<file path="config.mk">
export PLATFORM = ihp-sg13g2
export DESIGN_NAME = seqgen_58
export DESIGN_NICKNAME = d
export VERILOG_FILES = /design/src/rtl/seqgen_pkg.sv /design/src/rtl/seqgen_shreg.sv /design/src/rtl/seqgen_58.sv
export SDC_FILE = /design/constraint.sdc
export NUM_CORES = 1
export LEC_CHECK = 0
export ABC_CLOCK_PERIOD_IN_PS = 1500
export BUFFER_PORTS_ARGS = -buffer_cell sg13g2_buf_2
export CORE_AREA = 18 18 81 84
export DETAILED_ROUTE_END_ITERATION = 6
export DIE_AREA = 0 0 99 102
export PLACE_DENSITY_LB_ADDON = 0.3
export SETUP_SLACK_MARGIN = 0.05
export SYNTH_ARGS = -nofsm -noshare
export SYNTH_HDL_FRONTEND = slang
export SYNTH_SLANG_ARGS = --single-unit
</file>
<file path="constraint.sdc">
create_clock -name clk -period 1.5 [get_ports clk]
set_clock_uncertainty 0.15 [all_clocks]
set_input_delay 0 -clock clk [delete_from_list [all_inputs] [get_ports clk]]
set_output_delay 0 -clock clk [all_outputs]
set_load 0.01 [all_outputs]
</file>
<file path="src/rtl/seqgen_pkg.sv">
// seqgen_pkg: shared FSM encoding, default pattern and counter widths for seqgen_58
package seqgen_pkg;
  typedef enum logic [1:0] {
    S_IDLE = 2'd0,
    S_SEND = 2'd1,
    S_GAP  = 2'd2,
    S_FIN  = 2'd3
  } state_t;
  localparam logic [7:0] DEF_PATTERN = 8'h58;
  localparam int BIT_W = 3;
  localparam int GAP_W = 4;
  localparam int REP_W = 4;
  // Bit of the 8-bit shift image that carries time index len-4 (MSB is time 0)
  function automatic logic [7:0] inj_mask(input int len);
    return (len >= 4) ? (8'h80 >> (len - 4)) : 8'h00;
  endfunction
endpackage

</file>
<file path="src/rtl/seqgen_shreg.sv">
// seqgen_shreg: parallel-load, shift-left 8-bit register whose MSB is the serial bit
module seqgen_shreg (
  input  logic       clk,
  input  logic       rst,
  input  logic       i_load,
  input  logic       i_shift,
  input  logic [7:0] i_d,
  output logic       o_msb
);
  logic [7:0] r_q;
  // Load has priority over shift; zero is shifted in at the LSB
  always_ff @(posedge clk or negedge rst)
    if (!rst) r_q <= '0;
    else r_q <= i_load ? i_d : i_shift ? {r_q[6:0], 1'b0} : r_q;
  assign o_msb = r_q[7];
endmodule

</file>
<file path="src/rtl/seqgen_58.sv">
// seqgen_58: serial pattern transmitter (optional SEQGEN_ERR_INJ_EN adds err_inj corruption of the final repetition)
module seqgen_58 import seqgen_pkg::*; #(
  parameter logic [7:0] PATTERN = DEF_PATTERN,
  parameter int LEN = 8,
  parameter int GAP = 2
) (
  input  logic             clk,
  input  logic             rst,
  input  logic             start,
  input  logic [REP_W-1:0] reps,
`ifdef SEQGEN_ERR_INJ_EN
  input  logic             err_inj,
`endif
  output logic             out,
  output logic             valid,
  output logic             busy,
  output logic             done
);
  state_t r_state, w_nxt;
  logic [BIT_W-1:0] r_bit_cnt, w_bit_nxt;
  logic [GAP_W-1:0] r_gap_cnt, w_gap_nxt;
  logic [REP_W-1:0] r_rep_cnt, w_rep_nxt;
  logic w_load, w_shift, w_reload, w_err;
  logic [7:0] w_ld_val;
  logic r_valid, r_busy, r_done;
`ifdef SEQGEN_ERR_INJ_EN
  logic r_err;
  // Error-inject request is latched together with an accepted start
  always_ff @(posedge clk or negedge rst)
    if (!rst) r_err <= 1'b0;
    else if (r_state == S_IDLE && start) r_err <= err_inj;
  assign w_err = (r_state == S_IDLE) ? err_inj : r_err;
`else
  assign w_err = 1'b0;
`endif
  // Next-state logic; the shift register holds the bit on out, so a reload puts bit 0 on out next cycle
  always_comb begin
    w_nxt = r_state;
    w_bit_nxt = r_bit_cnt;
    w_gap_nxt = r_gap_cnt;
    w_rep_nxt = r_rep_cnt;
    w_load = 1'b0;
    w_shift = 1'b0;
    w_reload = 1'b0;
    case (r_state)
      S_IDLE: if (start) begin
        w_nxt = S_SEND;
        w_reload = 1'b1;
        w_rep_nxt = (reps == '0) ? '0 : reps - 4'd1;
      end
      S_SEND: if (r_bit_cnt != '0) begin
        w_shift = 1'b1;
        w_bit_nxt = r_bit_cnt - 3'd1;
      end else if (r_rep_cnt != '0) begin
        w_rep_nxt = r_rep_cnt - 4'd1;
        if (GAP == 0) w_reload = 1'b1;
        else begin
          w_nxt = S_GAP;
          w_load = 1'b1;
          w_gap_nxt = GAP_W'(GAP - 1);
        end
      end else begin
        w_nxt = S_FIN;
        w_load = 1'b1;
      end
      S_GAP: if (r_gap_cnt == '0) begin
        w_nxt = S_SEND;
        w_reload = 1'b1;
      end else w_gap_nxt = r_gap_cnt - 4'd1;
      default: w_nxt = S_IDLE;
    endcase
    if (w_reload) begin
      w_load = 1'b1;
      w_bit_nxt = BIT_W'(LEN - 1);
    end
    w_ld_val = w_reload ? (PATTERN ^ ((w_err && w_rep_nxt == '0) ? inj_mask(LEN) : 8'h00)) : 8'h00;
  end
  // State, counters and registered status outputs derived from the next state
  always_ff @(posedge clk or negedge rst)
    if (!rst) begin
      r_state <= S_IDLE;
      r_bit_cnt <= '0;
      r_gap_cnt <= '0;
      r_rep_cnt <= '0;
      r_valid <= 1'b0;
      r_busy <= 1'b0;
      r_done <= 1'b0;
    end else begin
      r_state <= w_nxt;
      r_bit_cnt <= w_bit_nxt;
      r_gap_cnt <= w_gap_nxt;
      r_rep_cnt <= w_rep_nxt;
      r_valid <= (w_nxt == S_SEND);
      r_busy <= (w_nxt == S_SEND) || (w_nxt == S_GAP);
      r_done <= (w_nxt == S_FIN);
    end
  seqgen_shreg u_shreg (
    .clk(clk),
    .rst(rst),
    .i_load(w_load),
    .i_shift(w_shift),
    .i_d(w_ld_val),
    .o_msb(out)
  );
  assign valid = r_valid;
  assign busy = r_busy;
  assign done = r_done;
endmodule

</file>
* Yosys cells after proc, flatten, opt, wreduce, memory -nomap -nowiden
Index checks and enable logic that the tools add are counted.
** Storage, ports and cells
- Register bits after elaboration :: 24
- Bits in latches :: 0
- RAM bits :: 0
- Memory bits (read-only) :: 0
- Input bits :: 7
- Output and inout port bits :: 4
- Word-level logic and storage cells :: 63
- Memories kept :: 0
** Cells by class
- Add/subtract/negate cells :: 4
- Multiply operators :: 0
- Divide/modulo/power cells :: 0
- Magnitude comparators :: 0
- Equality and inequality tests :: 9
- Shifts and indexed selects :: 0
- Multiplexer cells :: 28
- Bitwise operators :: 0
- Reductions and logical operators :: 14
** Operator list (count)
- $mux 4 :: 7
- $mux 8 :: 2
- $pmux 4 s2 :: 2
- $sub 4x1->4 const B :: 3
- $reduce_bool 2->1 :: 5
- $mux 3 :: 3
- $logic_not 4->1 :: 2
- $mux 1 :: 8
- $ne 2x2->1 const B :: 4
- $reduce_and 4->1 :: 2
- $mux 7 :: 1
- $eq 2x2->1 const B :: 3
- $mux 2 :: 3
- $pmux 2 s3 :: 1
- $eq 2x1->1 const B :: 2
- $reduce_bool 4->1 :: 1
- $reduce_bool 3->1 :: 1
- $sub 3x1->3 const B :: 1
- $logic_not 2->1 :: 1
- $pmux 1 s2 :: 1
- $reduce_and 2->1 :: 1
- $logic_or 1x1->1 :: 1

* Depth between registers and ports, before layout
- Depth in word-level cells :: 6
- Gate-level depth with buffers :: 5
- Mapped depth without buffers :: 4

* Cells and area by module
From an unflattened synthesis, not the netlist that was laid out.
** Unflattened totals
- Cell total of the unflattened synthesis :: 124
- Area total of the unflattened synthesis :: 2280.5 sq um
** By module, submodules not included
- seqgen_58 :: times used 1, cells each 97, area each 1549.3 sq um, seq. area each 783.8 sq um
- seqgen_shreg :: times used 1, cells each 27, area each 731.2 sq um, seq. area each 391.9 sq um

* Worst setup path after synthesis
Ideal clock, no wire load.
- Path kind :: flip-flop to flip-flop
- From :: reg r_bit_cnt[0]
- To :: reg r_gap_cnt[1]
- Library setup time :: 119 ps
- Arrival time :: 796 ps
- Required time :: 1231 ps
- Setup slack :: 435 ps
- Stages on the path, launching flop included :: 6
- Buffers on the path :: 1
- Period minus slack after synthesis :: 1065 ps
- Cell sequence :: dfrbpq_1 > or3_1 > buf_4 > nor3_2 > o21ai_1 > a21o_1
** Between the ends
- Longest elaborated chain between the ends :: 3
** RTL lines
- start: declaration :: RTL line seqgen_58.sv:20 : logic [BIT_W-1:0] r_bit_cnt, w_bit_nxt;
- start signal: assignment :: RTL line seqgen_58.sv:90 : r_bit_cnt <= w_bit_nxt;
- $reduce_bool 3->1 :: RTL line seqgen_58.sv:51 : S_SEND: if (r_bit_cnt != '0) begin
- $ne 2x2->1 (no source line)
- $reduce_and 4->1 (no source line)
- end signal: assignment :: RTL line seqgen_58.sv:91 : r_gap_cnt <= w_gap_nxt;
- end: declaration :: RTL line seqgen_58.sv:21 : logic [GAP_W-1:0] r_gap_cnt, w_gap_nxt;
No other way between the ends.
A chain may end at the register's enable or synchronous reset.

* Worst setup path in the final report
- From :: reg r_state[0]
- To :: reg r_rep_cnt[3]
** Between the ends
- Longest elaborated chain between the ends :: 3
- Elaborated cells between the ends (all ways) :: 8
- Those cells by class :: eq/ne: 4; mux: 1; reduce/logical: 3
** RTL lines
- start: declaration :: RTL line seqgen_58.sv:19 : state_t r_state, w_nxt;
- start signal: assignment :: RTL line seqgen_58.sv:89 : r_state <= w_nxt;
- $eq 2x1->1 / $logic_not 2->1 (equally long branches) :: RTL line seqgen_58.sv:45 : case (r_state)
- $ne 2x2->1 (no source line) / $reduce_bool 2->1 (equally long branches)
- $reduce_and 4->1 (no source line)
- end signal: assignment :: RTL line seqgen_58.sv:92 : r_rep_cnt <= w_rep_nxt;
- end: declaration :: RTL line seqgen_58.sv:22 : logic [REP_W-1:0] r_rep_cnt, w_rep_nxt;
Parallel ways exist; a longest one is shown, timed or not.

==> summary.md <==
| Metric | Value |
|---|---|
| CTS buffer count | `5` |
| Worst slack, placed | `0.294 ns` |
| Status | `complete, no violations` |
| Worst vdd ir | `0.00684 V` |
| Unrepaired setup endpoints after global routing | `false` |
| FF+latch count, synth | `21` |
| CTS clk-pin slew, worst paths | `0.06 ns` |
| Pwr Total | `1.96 mW` |
| Dpl hpwl | `2210 microns` |
| Final hold viol count | `0` |
| Global-route wire length before repair | `5060 microns` |
| Grt Metal4 use | `0` |
| Final Setup Violations | `0` |
| Fill cells | `232` |
| Syn_area_per_cell | `16.9 sq um` |
| Metal2 usage | `0.117` |
| # rows | `17` |
| Metal4 WL | `41 microns` |
| GR Overflow Total | `0` |
| Sw Ratio | `0.281` |
| Clock sink count | `21` |
| Pre-antenna DRT Iters | `4` |
| Post-layout nets | `145` |
| Die width | `99 microns` |
| PwrDens | `900 nW/um^2` |
| CP max stage cell | `dlygate4sd3_1` |
| DR vias/cell | `6.14` |
| Clk network pwr share | `0.095` |
| Synth Instances | `113` |
| Root buffer cell | `buf_2` |
| Final worst-path cycle share | `0.882` |
| Vias in the first global route | `844` |
| Slew of the pin with the lowest slew margin | `0.281 ns` |
| CP arrival | `1.24 ns` |
| CP Capture Type | `flop` |
| Mapped Nets | `120` |
| Tapcells | `0` |
| CP top delay family | `simple AND/OR/NAND/NOR gates` |
| Area share of the largest cell type after synthesis | `0.539` |
| Die area | `10,100 sq um` |
| Clock H-tree levels | `2` |
| Worst-path cell chain | `nor2_1, and2_1, nand3_1, dlygate4sd3_1, o21ai_1` |
| Post CTS Setup Buffer Count | `0` |
| Metal3 WL | `1230 microns` |
| WL/cell | `21.2 microns` |
| Netlist cell types | `27` |
| DR iter-0 viols | `89` |
| Synth area leaders | `dfrbpq_1 54%, nand3_1 7.6%, o21ai_1 5.7%` |
| Tot GR Track Use | `0.0455` |
| Slew margin rel. | `0.888` |
| R2R Setup Slk | `0.18 ns` |
| I/O pin total | `11` |
| Combinational share of power | `0.288` |
| TritonCTS clock tree | `built` |
| P&R area growth vs syn | `13.9%` |
| Most Crowded Layer GR | `Metal2` |
| Cts hold-fix bufs | `7` |
| Number of port buffers | `10` |
| Min cycle time layout | `1.32 ns` |
| Setup TNS | `0 ns` |
| Antenna Nets Post-Route | `0` |
| # resized after CTS | `0` |
| Max-fanout violation count | `0` |
| Pleak | `124 nW` |
| Worst path max stage delay | `0.39 ns` |
| Total vias in the final route | `853` |
| Pins over their slew limit | `0` |
| YS warnings | `1` |
| Core Region | `4010 sq um` |
| CP Launch Type | `flop` |
| Latest clock arrival within the worst-skew pair | `0.19 ns` |
| # diodes | `0` |
| Max Cap Violations | `0` |
| Int Pwr | `1.41 mW` |
| CP max FO | `5` |
| Metal3 Use GR | `0.0699` |
| Sequential fraction of the synthesis area | `0.539` |
| Setup Crit Path Kind | `flop to flop` |
| DIE HEIGHT | `102 microns` |
| Clk buf depth | `2` |
| Post-Syn Area | `1910 sq um` |
| GPL Wtd Cong | `0.476` |
| Ys flop type | `dfrbpq_1` |
| DRT Metal2 WL | `1670 microns` |
| Final WS setup | `0.177 ns` |
| DRC Markers | `0` |
| Initial Utilization | `0.476` |
| Net load switching power | `550 uW` |
| Tightest Hold Check Type | `flop to flop` |
| Area leader, netlist | `dfrbpq_1` |
| Fin area | `2180 sq um` |
| Critical path buffers and inverters | `1` |
| Initial antenna violation count | `0` |
| Sequential share of power | `0.617` |
| Total Wirelength | `2950 microns` |
| WP data required | `1.42 ns` |
| DP Area | `2000 sq um` |
| Layout cell share with drive strength beyond 1 | `0.165` |
| Peak Freq | `0.756 GHz` |
| Largest net degree at the start of global routing | `9` |
-- cell usage after synthesis (3+ instances only) --
master	n
and2_1	3
inv_1	3
nand2_1	12
dfrbpq_1	21
o21ai_1	12
a21oi_1	4
a22oi_1	4
nor2_1	6
nand2b_1	4
nor3_1	7
nand3_1	16
-- worst reg2reg max path, stage delays in order, from the launching register on --
cell and delay (ns):
dfrbpq_1 0.23, nor2_1 0.13, and2_1 0.18, nand3_1 0.09
dlygate4sd3_1 0.39, o21ai_1 0.04
-- area by class of cell --
cell class,instances,area [sq um],area share
Clock buffer,5,45.4,0.0209
Clock inverter,3,16.3,0.00751
Timing Repair Buffer,22,243,0.112
Inverter,3,16.3,0.00751
Sequential cell,21,1030,0.473
Multi-Input combinational cell,85,826,0.379
-- state kept, by name, summed over array words and instances, names as in the netlist --
signal / cells
busy: 1
r_gap_cnt: 4
r_state: 2
r_bit_cnt: 3
valid: 1
u_shreg.r_q: 5
done: 1
r_rep_cnt: 4
-- stage by stage --
step,hold slack [ns],std cells,util
after floorplan,-0.0530,113,-
after global placement,0.0442,124,0.499
after detailed placement,0.0404,124,0.499
after CTS,0.141,139,0.543
after global routing,0.164,139,0.543
final,0.139,139,0.543
-- path summary, 6_finish.rpt --
kind                                 from        endpoint  cells past startpoint
max                            r_state[0]    r_rep_cnt[3]                      5
min                        u_shreg.r_q[6]  u_shreg.r_q[7]                      2
max reg2reg                    r_state[0]    r_rep_cnt[3]                      5
min reg2reg                u_shreg.r_q[6]  u_shreg.r_q[7]                      2
max in group asynchronous             rst    r_gap_cnt[3]                      3
min in group asynchronous             rst    r_bit_cnt[0]                      2
-- layout by cell type (no fill, tap or decap) --
cell type / instances
dfrbpq_1: 21
nand3_1: 16
buf_2: 16
o21ai_1: 12
nand2_1: 12
nor3_1: 7
dlygate4sd3_1: 7
nor2_1: 6
inv_1: 6
a22oi_1: 4
nand2b_1: 4
a21oi_1: 4
buf_1: 4
and2_1: 3
nor3_2: 2
nor2b_2: 2
or3_1: 2
a21o_1: 2
nand2b_2: 1
nor4_1: 1
nor4_2: 1
or4_1: 1
or4_2: 1
or2_1: 1
nor2b_1: 1
mux2_1: 1
nand4_1: 1
-- per-layer routing --
metal,vias to the layer above,share of wire
Metal5,-,0
Metal2,374,0.57
Metal4,0,0.014
Metal3,10,0.42
Metal1,469,-
-- cells by family (layout without fill, tap and decap cells) --
group / count (synthesis) / after routing / synth area share
buf+inv: 7 / 33 / 0.0294
simple gates: 62 / 62 / 0.311
flops: 21 / 21 / 0.539
mux: 1 / 1 / 0.00950
compound gates: 22 / 22 / 0.112
-- power groups by stage --
stage,clock network [mW],logic [mW],registers (mW)
2_1_floorplan,0,0.418,1.20
5_1_grt,0.210,0.642,1.23
3_5_place_dp,0,0.549,1.22
4_1_cts,0.193,0.567,1.21
6_report,0.186,0.564,1.21
3_3_place_gp,0,0.537,1.21
Power figures use the tool's default switching activity.
